--- config.mk ---
export PLATFORM = asap7
export DESIGN_NAME = pc_stack
export DESIGN_NICKNAME = d
export VERILOG_FILES = /design/src/rtl/pc_stack.sv
export SDC_FILE = /design/constraint.sdc
export NUM_CORES = 1
export LEC_CHECK = 0
export ABC_AREA = 1
export BUFFER_PORTS_ARGS = -buffer_cell BUFx2_ASAP7_75t_R
export CORE_MARGIN = 1
export CORE_UTILIZATION = 55
export CORNER = BC
export DETAILED_ROUTE_END_ITERATION = 16
export PLACE_DENSITY = 0.84
export SKIP_CTS_REPAIR_TIMING = 1
export SLEW_MARGIN = 20
export SYNTH_ARGS = -nofsm -noshare
export SYNTH_HDL_FRONTEND = slang
export SYNTH_SLANG_ARGS = --single-unit
--- constraint.sdc ---
# times in ps, capacitances in fF
create_clock -name clk -period 199 [get_ports clk]
set_input_delay 39.8 -clock clk [delete_from_list [all_inputs] [get_ports clk]]
set_output_delay 39.8 -clock clk [all_outputs]
set_load 5 [all_outputs]
--- src/rtl/pc_stack.sv ---
// pc_stack: parametrised program counter with a hardware call/return stack.
//
// Ports:
//   clk          - single clock, all state updates on the rising edge
//   rst          - asynchronous reset, active low
//   en_in        - update enable; when 0 all state holds and stack_err clears
//   pc_ctrl      - operation select (HOLD/INC/BRANCH/SJUMP/LJUMP/CALL/RET/rsvd)
//   offset_addr  - signed branch offset or zero-extended short jump target
//   jump_addr    - long jump / call target
//   pc_out       - current PC (registered)
//   stack_empty  - stack holds 0 entries (registered)
//   stack_full   - stack holds STACK_DEPTH entries (registered)
//   stack_err    - one-cycle pulse after an illegal CALL or RETURN (registered)
module pc_stack #(
    parameter int unsigned ADDR_W      = 16,
    parameter int unsigned OFF_W       = 8,
    parameter int unsigned STACK_DEPTH = 4,
    parameter logic [ADDR_W-1:0] RESET_ADDR = '0
) (
    input  logic              clk,
    input  logic              rst,
    input  logic              en_in,
    input  logic [2:0]        pc_ctrl,
    input  logic [OFF_W-1:0]  offset_addr,
    input  logic [ADDR_W-1:0] jump_addr,
    output logic [ADDR_W-1:0] pc_out,
    output logic              stack_empty,
    output logic              stack_full,
    output logic              stack_err
);

    localparam int unsigned CNT_W = $clog2(STACK_DEPTH + 1);
    localparam int unsigned PTR_W = (STACK_DEPTH > 1) ? $clog2(STACK_DEPTH) : 1;

    typedef enum logic [2:0] {
        OP_HOLD   = 3'b000,
        OP_INC    = 3'b001,
        OP_BRANCH = 3'b010,
        OP_SJUMP  = 3'b011,
        OP_LJUMP  = 3'b100,
        OP_CALL   = 3'b101,
        OP_RET    = 3'b110,
        OP_RSVD   = 3'b111
    } op_e;

    op_e                op;
    logic [ADDR_W-1:0]  mem [STACK_DEPTH];
    logic [CNT_W-1:0]   count;
    logic [CNT_W-1:0]   next_cnt;
    logic [ADDR_W-1:0]  next_pc;
    logic [ADDR_W-1:0]  off_sext;
    logic [ADDR_W-1:0]  off_zext;
    logic [ADDR_W-1:0]  ret_addr;
    logic [PTR_W-1:0]   wr_idx;
    logic [PTR_W-1:0]   top_idx;
    logic               push;
    logic               err_next;

    assign op       = op_e'(pc_ctrl);
    assign off_sext = ADDR_W'($signed(offset_addr));
    assign off_zext = ADDR_W'(offset_addr);
    assign ret_addr = pc_out + ADDR_W'(1);
    // Push writes the slot at the current count; the top entry sits one below.
    assign wr_idx   = PTR_W'(count);
    assign top_idx  = PTR_W'(count - CNT_W'(1));

    always_comb begin
        next_pc  = pc_out;
        next_cnt = count;
        push     = 1'b0;
        err_next = 1'b0;
        if (en_in) begin
            case (op)
                OP_INC:    next_pc = pc_out + ADDR_W'(1);
                OP_BRANCH: next_pc = pc_out + off_sext;
                OP_SJUMP:  next_pc = off_zext;
                OP_LJUMP:  next_pc = jump_addr;
                OP_CALL: begin
                    if (stack_full) begin
                        err_next = 1'b1;
                    end else begin
                        push     = 1'b1;
                        next_pc  = jump_addr;
                        next_cnt = count + CNT_W'(1);
                    end
                end
                OP_RET: begin
                    if (stack_empty) begin
                        err_next = 1'b1;
                    end else begin
                        next_pc  = mem[top_idx];
                        next_cnt = count - CNT_W'(1);
                    end
                end
                default: ;
            endcase
        end
    end

    always_ff @(posedge clk or negedge rst) begin
        if (!rst) begin
            pc_out      <= RESET_ADDR;
            count       <= '0;
            stack_empty <= 1'b1;
            stack_full  <= 1'b0;
            stack_err   <= 1'b0;
        end else begin
            pc_out      <= next_pc;
            count       <= next_cnt;
            stack_empty <= (next_cnt == '0);
            stack_full  <= (next_cnt == CNT_W'(STACK_DEPTH));
            stack_err   <= err_next;
        end
    end

    // Stack RAM is not reset; its contents are only meaningful below count.
    always_ff @(posedge clk) begin
        if (push) begin
            mem[wr_idx] <= ret_addr;
        end
    end

endmodule

* Word level (Yosys, flattened, before mapping)
Memory sizes are Yosys's and may differ from the RTL's.
Index checks and enable logic that the tools add are counted.
** Word-level totals
- Memories :: 1
- Latch bits :: 0
- Flip-flop bits (word level) :: 22
- Memory bits (read-only) :: 0
- Output and inout bits :: 19
- Bits in writable memories :: 64
** Memory list
- mem :: words 4, width 16, read ports 1, clocked after Yosys merged registers in 0, write ports 1, line 47 : logic [ADDR_W-1:0] mem [STACK_DEPTH];
** Cells by class
- Divide/modulo/power cells :: 0
- Equal/unequal tests :: 9
- Magnitude comparators :: 0
- Mux-type cells :: 16
- Bitwise operators :: 0
- Shift-type cells :: 0
- $mul :: 0
- Reduce and logical (&&, ||, !) cells :: 3
- Add/subtract/negate cells :: 4
** Operators by type and width (number)
- case mux 16 bit (6 select lines) :: 1
- 2-to-1 mux 16 bit :: 2
- adder 16 x 1 -> 16 bit, second input constant :: 1
- adder 16 bit :: 1
- equality test 3 bit, second input constant :: 4
- 2-to-1 mux 3 bit :: 3
- 2-to-1 mux 1 bit :: 8
- equality test 3 x 2 -> 1 bit, second input constant :: 2
- case mux 3 bit (2 select lines) :: 1
- nonzero test 6 bit :: 1
- != test 2 bit, second input constant :: 2
- AND reduction 4 bit :: 1
- adder 3 x 1 -> 3 bit, second input constant :: 1
- equality test 3 x 1 -> 1 bit, second input constant :: 1
- zero test 3 bit :: 1
- subtractor 3 x 1 -> 3 bit, second input constant :: 1
- case mux 1 bit (2 select lines) :: 1

* Logic depth before layout (Yosys ltp)
Gate-level depths: netlist (run 1).
- Depth in word-level cells :: 5
- Gate-level depth with buffers :: 12
- Mapped depth without buffers :: 12

* Worst setup path after synthesis (run 1)
No wires, ideal clock.
- Kind :: register to register
- Start point :: reg pc_out[1]
- End point :: reg pc_out[14]
- Library setup time :: 15.2 ps
- Required time :: 183.8 ps
- Path buffers :: 1
- Stages on the path, launching flop included :: 13
- Clock period less this slack :: 224.7 ps
- Setup slack :: -25.7 ps
- Arrival time :: 209.5 ps
- Cells stage by stage :: DFFASRHQNx1 -> BUFx3 -> INVx1 -> FAx1 -> INVx1 -> OAI21x1 -> NOR2x1 -> OAI21x1 -> NOR2x1 -> NOR2x1 -> AOI21x1 -> AOI21x1 -> AOI21x1
** Between the ends
- Longest elaborated chain between the ends :: 2
- Elaborated cells on any way between the ends :: 3
** Ends and longest elaborated chain
- start, declared :: line 26 : output logic [ADDR_W-1:0] pc_out,
- start signal, assigned :: line 108 : pc_out <= next_pc;
- adder 16 bit / adder 16 x 1 -> 16 bit (equally long branches) :: line 75, 74
- case mux 16 bit (6 select lines) * :: line 73 : case (op)
Mark *: on every way between the ends. The rest lies on a longest branch, timed or not.
A chain may end at the register's enable or synchronous reset.

* Worst setup path after layout (run 1)
- Start point :: reg pc_out[1]
- End point :: reg pc_out[9]
Same word-level chain as after synthesis.

==> flow_metrics.tcl, run 1 <==
set metrics [dict create \
    min_period_over_period 1.087 \
    multi_input_area_um2 53.16 \
    grtUsageTotal 0.1153 \
    clk_latency_ps 50 \
    drtIter0Drc 156 \
    worstSetupStartpointType "flip-flop" \
    first_pass_iters 4 \
    fp.dieW_um 14.75 \
    worstPathRequired_ps 236 \
    cts_sinks 86 \
    clkSlewWorstSetupHoldPaths_ps 22 \
    overflow 0 \
    start_util 0.5676 \
    vias 6898 \
    avgRoutedWirePerCell_um 2.001 \
    max_clock_freq_mhz 4625 \
    power.density_nw_per_um2 38250 \
    htree_levels 3 \
    viasPerCell 6.830 \
    violations "negative setup slack" \
    synth_area_um2 89.46 \
    io_pins 49 \
    drv_slew 0 \
    drive_above_1_share 0.3584 \
    path_cells "BUFx6f -> NOR3x1 -> NAND3x1 -> NOR3x1 -> NAND2x1 -> XOR2x2 -> NOR2x1 -> NOR2x1 -> AOI21x1" \
    ys.flop_type "DFFHQNx1" \
    setup_tns_ps -369.6 \
    path_delay_family "simple AND/OR/NAND/NOR gates" \
    period_needed_ps 216.2 \
    async_flop_share 0.2558 \
    vdd_drop_max_mv 10.34 \
    nFillCells 721 \
    crit_type "reg -> reg" \
    die_h_um 14.75 \
    cp_slowest_cell "DFFASRHQNx1" \
    clockBufferDepth 2 \
    setup_viol 44 \
    cp_max_fo 5 \
    worst_path_largest_cell_delay_ps 46 \
    area_growth_pct 22.05 \
    ys_seq_elements 86 \
    p_leak_nw 68.55 \
    synth-seq-area-share 0.3018 \
    stdcell_count 1010 \
    dieArea_um2 217.7 \
    core_area_um2 157.6 \
    dp.cells 977 \
    outcome "complete, but fails checks" \
    ys_warn_count 1 \
    rrSetupSlack_ps -17 \
    cts-root-buf "BUFx4" \
    diodes 0 \
    syn-instance-count 727 \
    synth.avg_cell_area_um2 0.1231 \
    tightest_slew_ps 84.81 \
    gp_congestion 0.5897 \
    final.setup.worst_slack_ps -17.23 \
    r2r_cells 9 \
    hold_path.class "in -> async" \
    r2r_end "pc_out[9]" \
    cts_buffers 9 \
    finClkSkew_ps 4.077 \
    grt_pass1_wl_um 3167 \
    synth_cell_types 45 \
    finalWirelength_um 2021 \
    grt_pass1_vias 6604 \
    max_cap_violations 0 \
    cts_tree "done" \
    dp_hpwl_um 1604 \
    ant_nets 0 \
    grt_max_degree 23 \
    crit_path_end_kind "flip-flop" \
    fin_nets 944 \
    critPathBufInv 1 \
    cp_data_arrival_time_ps 253 \
    seq_area_um2 27.00 \
    rows 46 \
    drc 0 \
    timing.rr.start "pc_out[1]" \
    port_buffers 48 \
    rsz0062_at_grt "true" \
    relSlewSlack 0.7350 \
    hold_viol 0 \
]
## Yosys cell counts (4+ instances only)
master	count	area (um^2)
AO21x1	69	6.036
NAND2x1	56	4.899
INVx3	5	0.3645
AO21x2	10	1.021
AND3x4	5	1.021
DFFHQNx1	64	18.66
OA21x2	27	2.756
AO22x1	14	1.837
NOR2x2	5	0.7290
BUFx12f	6	1.575
BUFx6f	6	0.8748
OAI21x1	32	3.732
INVx2	10	0.5832
XNOR2x2	5	0.8019
AND3x1	15	1.312
INVx1	93	4.068
BUFx2	11	0.8019
NOR2x1	124	10.85
DFFASRHQNx1	22	8.340
AOI21x1	55	6.415
AND2x2	10	0.8748
XOR2x2	22	3.528
BUFx3	9	0.7873
BUFx4f	4	0.4666
NOR3x1	6	0.9623
OAI22x1	11	1.604
## cell type report
type,count,area share
multi-input combinational,495,0.4868
sequential,86,0.2473
timing repair buffer,190,0.1613
inverter,109,0.04847
tap,92,0.02457
clock buffer,13,0.01776
tie,22,0.008813
clock inverter,3,0.004941
## sequential cells by signal, indices dropped and copies added, names as in the netlist
| signal | count |
|---|---|
| pc_out | 16 |
| stack_err | 1 |
| stack_empty | 1 |
| mem | 64 |
| count | 3 |
| stack_full | 1 |
## kinds of logic (layout without fill, tap and decap cells)
family / after synthesis / in the layout / synth area share
buffers and inverters: 145 / 315 / 0.1074
AO/OA/AOI/OAI: 231 / 231 / 0.2834
AND/OR/NAND/NOR: 235 / 235 / 0.2542
adder cells (fa/ha/maj): 1 / 1 / 0.002282
flip-flops: 86 / 86 / 0.3018
XOR/XNOR: 28 / 28 / 0.05036
other: 1 / 22 / 0.0004889
## through the flow
stage	hold WS, ps	instance area [um^2]	utilization	total power (W)	setup slack, ps
4_1_cts	-1.670	107.0	0.6786	0.004078	-15.96
2_1_floorplan	14.01	90.61	-	0.003031	-4.596
6_report	9.686	109.2	0.6928	0.004176	-17.23
3_3_place_gp	44.05	104.5	0.6629	0.003526	-18.32
5_1_grt	8.421	109.2	0.6928	0.004299	-23.67
3_5_place_dp	44.55	104.5	0.6629	0.003573	-25.34
## routing by layer
metal | up-vias | GRT usage | wire length (um)
M1 | 2698 | - | -
M2 | 3709 | 0.2508 | 678
M3 | 447 | 0.2495 | 1053
M4 | 44 | 0.02816 | 248
M5 | 0 | 0.02703 | 40
M6 | 0 | 0 | 0
M7 | - | 0 | 0
## power breakdown
group          internal (W)  switching, W
sequential          0.00110      0.000215
combinational       0.00112       0.00122
clock              0.000268      0.000250
## cell usage in the layout (no fill, tap or decap), drive strengths merged, types with 3 or more instances in the layout
cell type,instances
AND2,11
AND3,20
AO21,79
AO22,14
AOI21,55
BUF,203
DFFASRHQN,22
DFFHQN,64
INV,111
NAND2,58
NAND3,4
NOR2,129
NOR3,7
OA21,27
OAI21,32
OAI22,11
OR4,3
TIEHI,22
XNOR2,6
XOR2,22
## worst max-delay path by stage
stage | from | to | slack, ps | cells past startpoint
3_5_place_dp | offset_addr[7] | pc_out[15] | -25 | 10
5_1_grt | pc_out[1] | pc_out[14] | -24 | 12
3_3_place_gp | offset_addr[7] | pc_out[15] | -18 | 10
6_report | pc_out[1] | pc_out[9] | -17 | 9
2_1_floorplan | pc_out[3] | pc_out[10] | -5 | 9
4_1_cts | pc_out[2] | pc_out[10] | -16 | 10
(Power assumes the default switching activity.)
==> inputs of run 2 (changes only) <==
Settings changed: BUFFER_PORTS_ARGS -buffer_cell BUFx2_ASAP7_75t_R to unset, CORE_UTILIZATION 55 to 39, DONT_BUFFER_PORTS set to 1, PLACE_DENSITY 0.84 to 0.64.
==> flow_metrics.tcl, run 2 (synthesized netlist as in run 1, its figures left out) <==
set metrics [dict create \
    power.switching_fraction 0.4119 \
    seqPwrFrac 0.334 \
    setup_viol 38 \
    drc 0 \
    crit_path_end_kind "flip-flop" \
    hold_slack_ps 3.098 \
    dr_wl_m3_um 886 \
    drv_slew 0 \
    worst_path_largest_cell_delay_ps 52 \
    fp.dieW_um 17.15 \
    routedLengthm2_um 778 \
    power_frac_clock 0.096 \
    cts_tree "done" \
    io_pins 49 \
    post-place-ws_ps -15.97 \
    area_growth_pct 15.97 \
    outcome "complete, but fails checks" \
    max_clock_freq_mhz 4559 \
    drtIter0Drc 85 \
    p_leak_nw 64.15 \
    period_needed_ps 219.3 \
    worstPathRequired_ps 241 \
    relSlewSlack 0.7179 \
    cts_sinks 86 \
    vias 6366 \
    path_cells "BUFx3 -> NOR3x2 -> NAND3x1 -> NOR3x1 -> NAND2x1 -> XOR2x2 -> BUFx6f -> NAND2x1 -> OA21x2" \
    p_int_w 0.002303 \
    power.density_nw_per_um2 37750 \
    grt_pass1_wl_um 2932 \
    htree_levels 3 \
    cp_slowest_cell "DFFASRHQNx1" \
    final_common_cell "NOR2x1" \
    combPwrFrac 0.569 \
    avgRoutedWirePerCell_um 1.980 \
    grt_max_degree 23 \
    path_delay_family "simple AND/OR/NAND/NOR gates" \
    clockBufferDepth 2 \
    finalWirelength_um 1907 \
    gp_congestion 0.5471 \
    drive_above_1_share 0.3072 \
    first_pass_iters 3 \
    cts_buffers 9 \
    worstSetupStartpointType "flip-flop" \
    fin_nets 880 \
    biggestRegsByFlops "mem: 64 flops, pc_out: 16 flops, count: 3 flops" \
    largest_register_ffs 64 \
    routed.top_layer "M5" \
    finClkSkew_ps 3.868 \
    final.setup.worst_slack_ps -20.34 \
    max_cap_violations 0 \
    dp_hpwl_um 1519 \
    cts-root-buf "BUFx4" \
    rsz0062_at_grt "true" \
    hold_path.class "in -> reg" \
    hold_viol 0 \
    overflow 0 \
    rows 55 \
    cp_common_cell "NAND2x1" \
    crit_type "reg -> reg" \
    min_period_over_period 1.102 \
    grt_pass1_vias 5648 \
    wl_m4_um 199 \
    vdd_drop_max_mv 9.653 \
    tightest_slew_ps 90.29 \
    cp_data_arrival_time_ps 261 \
    port_buffers 0 \
    cp_max_fo 4 \
    final_cell_mix "121 x NOR2x1, 93 x BUFx3, 88 x INVx1, 69 x AO21x1, 64 x DFFHQNx1" \
    setup_tns_ps -361.6 \
    die_h_um 17.15 \
    diodes 0 \
    largest-register "mem" \
    ant_nets 0 \
    core_area_um2 223.7 \
    switching_power_w 0.001613 \
    start_util 0.3999 \
    viasPerCell 6.611 \
    clk_latency_ps 49 \
    grtUsageTotal 0.07822 \
    dieArea_um2 294.0 \
    clkSlewWorstSetupHoldPaths_ps 21 \
    violations "negative setup slack" \
    critPathBufInv 2 \
]
==> run 2: cell count changes in the layout (fill, tap and decap cells not counted), moves of 2 or more <==
| cell | change |
|---|---|
| INVx2 | -2 |
| BUFx12 | -2 |
| INVx1 | +2 |
| INVx3 | +4 |
| BUFx2 | -42 |
| BUFx3 | -22 |
==> run 2: metrics by stage <==
stage	utilization	area (um^2)	std cells	total power [W]
final	0.4637	103.8	963	0.003917
after CTS	0.4449	99.54	926	0.003787
after floorplan	-	90.61	748	0.003031
after global routing	0.4637	103.8	963	0.004059
after detailed placement	0.4383	98.07	911	0.003424
after global placement	0.4383	98.07	911	0.003417
==> run 2: final timing paths <==
path / cells after the start / to / slack (ps) / startpoint
worst max-delay path: 9 / mem[1][9] / -20 / pc_out[1]
worst min-delay path: 4 / pc_out[11] / 3 / jump_addr[11]
worst max register to register: 9 / mem[1][9] / -20 / pc_out[1]
worst min register to register: 3 / mem[3][15] / 45 / mem[3][15]
max in group asynchronous: 2 / stack_empty / 151 / rst
min in group asynchronous: 2 / stack_err / 9 / rst
==> run 2: layout make-up <==
class,count,area [um^2]
fillers,1153,120.0
multi-input cells,495,53.23
flip-flops and latches,86,27.00
repair buffers,126,12.63
inverters,109,5.249
well taps,110,3.208
clock buffers,10,1.035
tie cells,22,0.9623
clock inverters,5,0.4374
==> run 2: metal layers <==
metal / global-route usage / vias up
M7: 0 / -
M6: 0 / 0
M5: 0.01737 / 0
M4: 0.02663 / 28
M3: 0.1497 / 296
M2: 0.1884 / 3475
M1: - / 2567
==> run 2: worst min-delay path, cell delays in order <==
cell and delay [ps]:
AOI21x1 7, NAND2x1 6, AOI21x1 7, AOI21x1 7
==> run 2: power groups by stage <==
stage | combinational [W] | sequential (W) | clock, W
3_5_place_dp | 0.00208 | 0.00135 | 0
4_1_cts | 0.00208 | 0.00132 | 0.000384
2_1_floorplan | 0.00171 | 0.00132 | 0
6_report | 0.00223 | 0.00131 | 0.000377
5_1_grt | 0.00233 | 0.00133 | 0.000401
3_3_place_gp | 0.00207 | 0.00134 | 0
==> inputs of run 3 (changes only) <==
Settings changed: TNS_END_PERCENT set to 10.
==> flow_metrics.tcl, run 3 (synthesized netlist as in run 1, its figures left out) <==
set metrics [dict create \
    cts_buffers 9 \
    final_common_cell "NOR2x1" \
    crit_type "reg -> reg" \
    seqPwrFrac 0.336 \
    grt_pass1_wl_um 2959 \
    port_buffers 0 \
    max_clock_freq_mhz 4522 \
    dp_hpwl_um 1527 \
    fp.dieW_um 17.15 \
    die_h_um 17.15 \
    cp_data_arrival_time_ps 271 \
    rows 55 \
    stdcell_area_um2 102.0 \
    diodes 0 \
    violations "negative setup slack" \
    min_period_over_period 1.111 \
    finClkSkew_ps 3.782 \
    p_leak_nw 62.01 \
    start_util 0.3999 \
    power_frac_clock 0.117 \
    viasPerCell 6.707 \
    dieArea_um2 294.0 \
    path_cells "BUFx6f -> NOR2x2 -> NAND3x2 -> NOR3x2 -> NAND2x2 -> NOR2x2 -> XOR2x2 -> BUFx6f -> NOR2x1 -> AO21x1" \
    gp_congestion 0.5662 \
    cts_sinks 86 \
    biggestRegsByFlops "mem: 64 flops, pc_out: 16 flops, count: 3 flops" \
    relSlewSlack 0.7115 \
    r2r_cells 10 \
    grt_max_degree 23 \
    hold_viol 0 \
    area_growth_pct 14.00 \
    first_pass_iters 4 \
    crit_path_end_kind "flip-flop" \
    period_needed_ps 221.1 \
    worstPathRequired_ps 249 \
    ant_nets 0 \
    holdPathStages 4 \
    combPwrFrac 0.547 \
    worstSetupStartpointType "flip-flop" \
    tightest_slew_ps 92.31 \
    clk_latency_ps 50 \
    drive_above_1_share 0.2926 \
    fin_nets 860 \
    cts-root-buf "BUFx4" \
    wl_m4_um 159 \
    drtIter0Drc 100 \
    cp_max_fo 4 \
    rsz0062_at_grt "true" \
    cp_slowest_cell "DFFASRHQNx1" \
    outcome "complete, but fails checks" \
    vdd_drop_max_mv 9.445 \
    grtUsageTotal 0.07944 \
    vias 6331 \
    path_delay_family "simple AND/OR/NAND/NOR gates" \
    overflow 0 \
    clockBufferDepth 2 \
    max_cap_violations 0 \
    cts_tree "done" \
    setup_viol 47 \
    power.total_w 0.003909 \
    largest_register_ffs 64 \
    htree_levels 3 \
    timing.rr.start "pc_out[1]" \
    drc 0 \
    rrSetupSlack_ps -22 \
    final.setup.worst_slack_ps -22.12 \
    worst_path_largest_cell_delay_ps 53 \
    finalWirelength_um 1913 \
    p_int_w 0.002298 \
    largest-register "mem" \
    dr_wl_m3_um 905 \
    core_area_um2 223.7 \
    min_to "pc_out[10]" \
    hold_path.class "in -> reg" \
    min_from "jump_addr[10]" \
    io_pins 49 \
    clkSlewWorstSetupHoldPaths_ps 22 \
    r2r_end "mem[2][10]" \
    routedLengthm2_um 810 \
    grt_pass1_vias 5659 \
    drv_slew 0 \
    switching_power_w 0.001611 \
    final_cell_mix "123 x NOR2x1, 88 x INVx1, 79 x BUFx3, 69 x AO21x1, 64 x DFFHQNx1" \
    power.switching_fraction 0.4121 \
    placed_area_um2 98.31 \
    power.density_nw_per_um2 38320 \
    critPathBufInv 2 \
    avgRoutedWirePerCell_um 2.026 \
]
==> run 3: metrics by stage <==
| step | utilization | hold WS, ps | worst slack, ps | TNS, ps | std cells |
|---|---|---|---|---|---|
| 2_1_floorplan | - | 14.01 | -4.951 | -37.77 | 748 |
| 3_3_place_gp | 0.4394 | 23.89 | -16.00 | -282.0 | 914 |
| 3_5_place_dp | 0.4394 | 23.82 | -19.01 | -371.6 | 914 |
| 4_1_cts | 0.4480 | -33.61 | -22.36 | -401.1 | 930 |
| 5_1_grt | 0.4558 | 0.2925 | -29.44 | -661.4 | 944 |
| 6_report | 0.4558 | 2.193 | -22.12 | -327.6 | 944 |
==> run 3: power groups by stage <==
stage | sequential, W | combinational, W | clock, W
final | 0.00131 | 0.00214 | 0.000459
after global routing | 0.00133 | 0.00223 | 0.000485
after CTS | 0.00132 | 0.00208 | 0.000467
after detailed placement | 0.00134 | 0.00207 | 0
after global placement | 0.00134 | 0.00206 | 0
after floorplan | 0.00132 | 0.00171 | 0
==> run 3: tightest hold or removal path, cell delays in order <==
cell	delay, ps
AOI21x1	6
NAND2x1	6
NOR2x1	8
AOI21x1	7
==> run 3: layer usage <==
layer  share of wire  track usage  vias up
M3              0.47       0.1513      285
M6                 0            0        0
M1                 -            -     2528
M5             0.019      0.01655        0
M2              0.42       0.1965     3484
M7                 0            0        -
M4             0.083      0.02348       34
==> run 3: cell type report <==
cell class              instances  area [um^2]
repair buffers                106        10.45
multi-input cells             495        53.20
inverters                     109        5.234
well taps                     110        3.208
tie cells                      22       0.9623
flip-flops and latches         86        27.00
clock inverters                 5       0.4957
clock buffers                  11        1.429
fillers                      1171        121.7
==> run 3: how the worst max path moves through the flow <==
stage / from / to / slack, ps / depth (start not counted)
floorplan: pc_out[3] / pc_out[10] / -5 / 9
global placement: pc_out[0] / pc_out[14] / -16 / 10
detailed placement: pc_out[0] / pc_out[14] / -19 / 10
CTS: pc_out[0] / pc_out[14] / -22 / 10
global route: pc_out[1] / pc_out[14] / -29 / 12
finish: pc_out[1] / mem[2][10] / -22 / 10
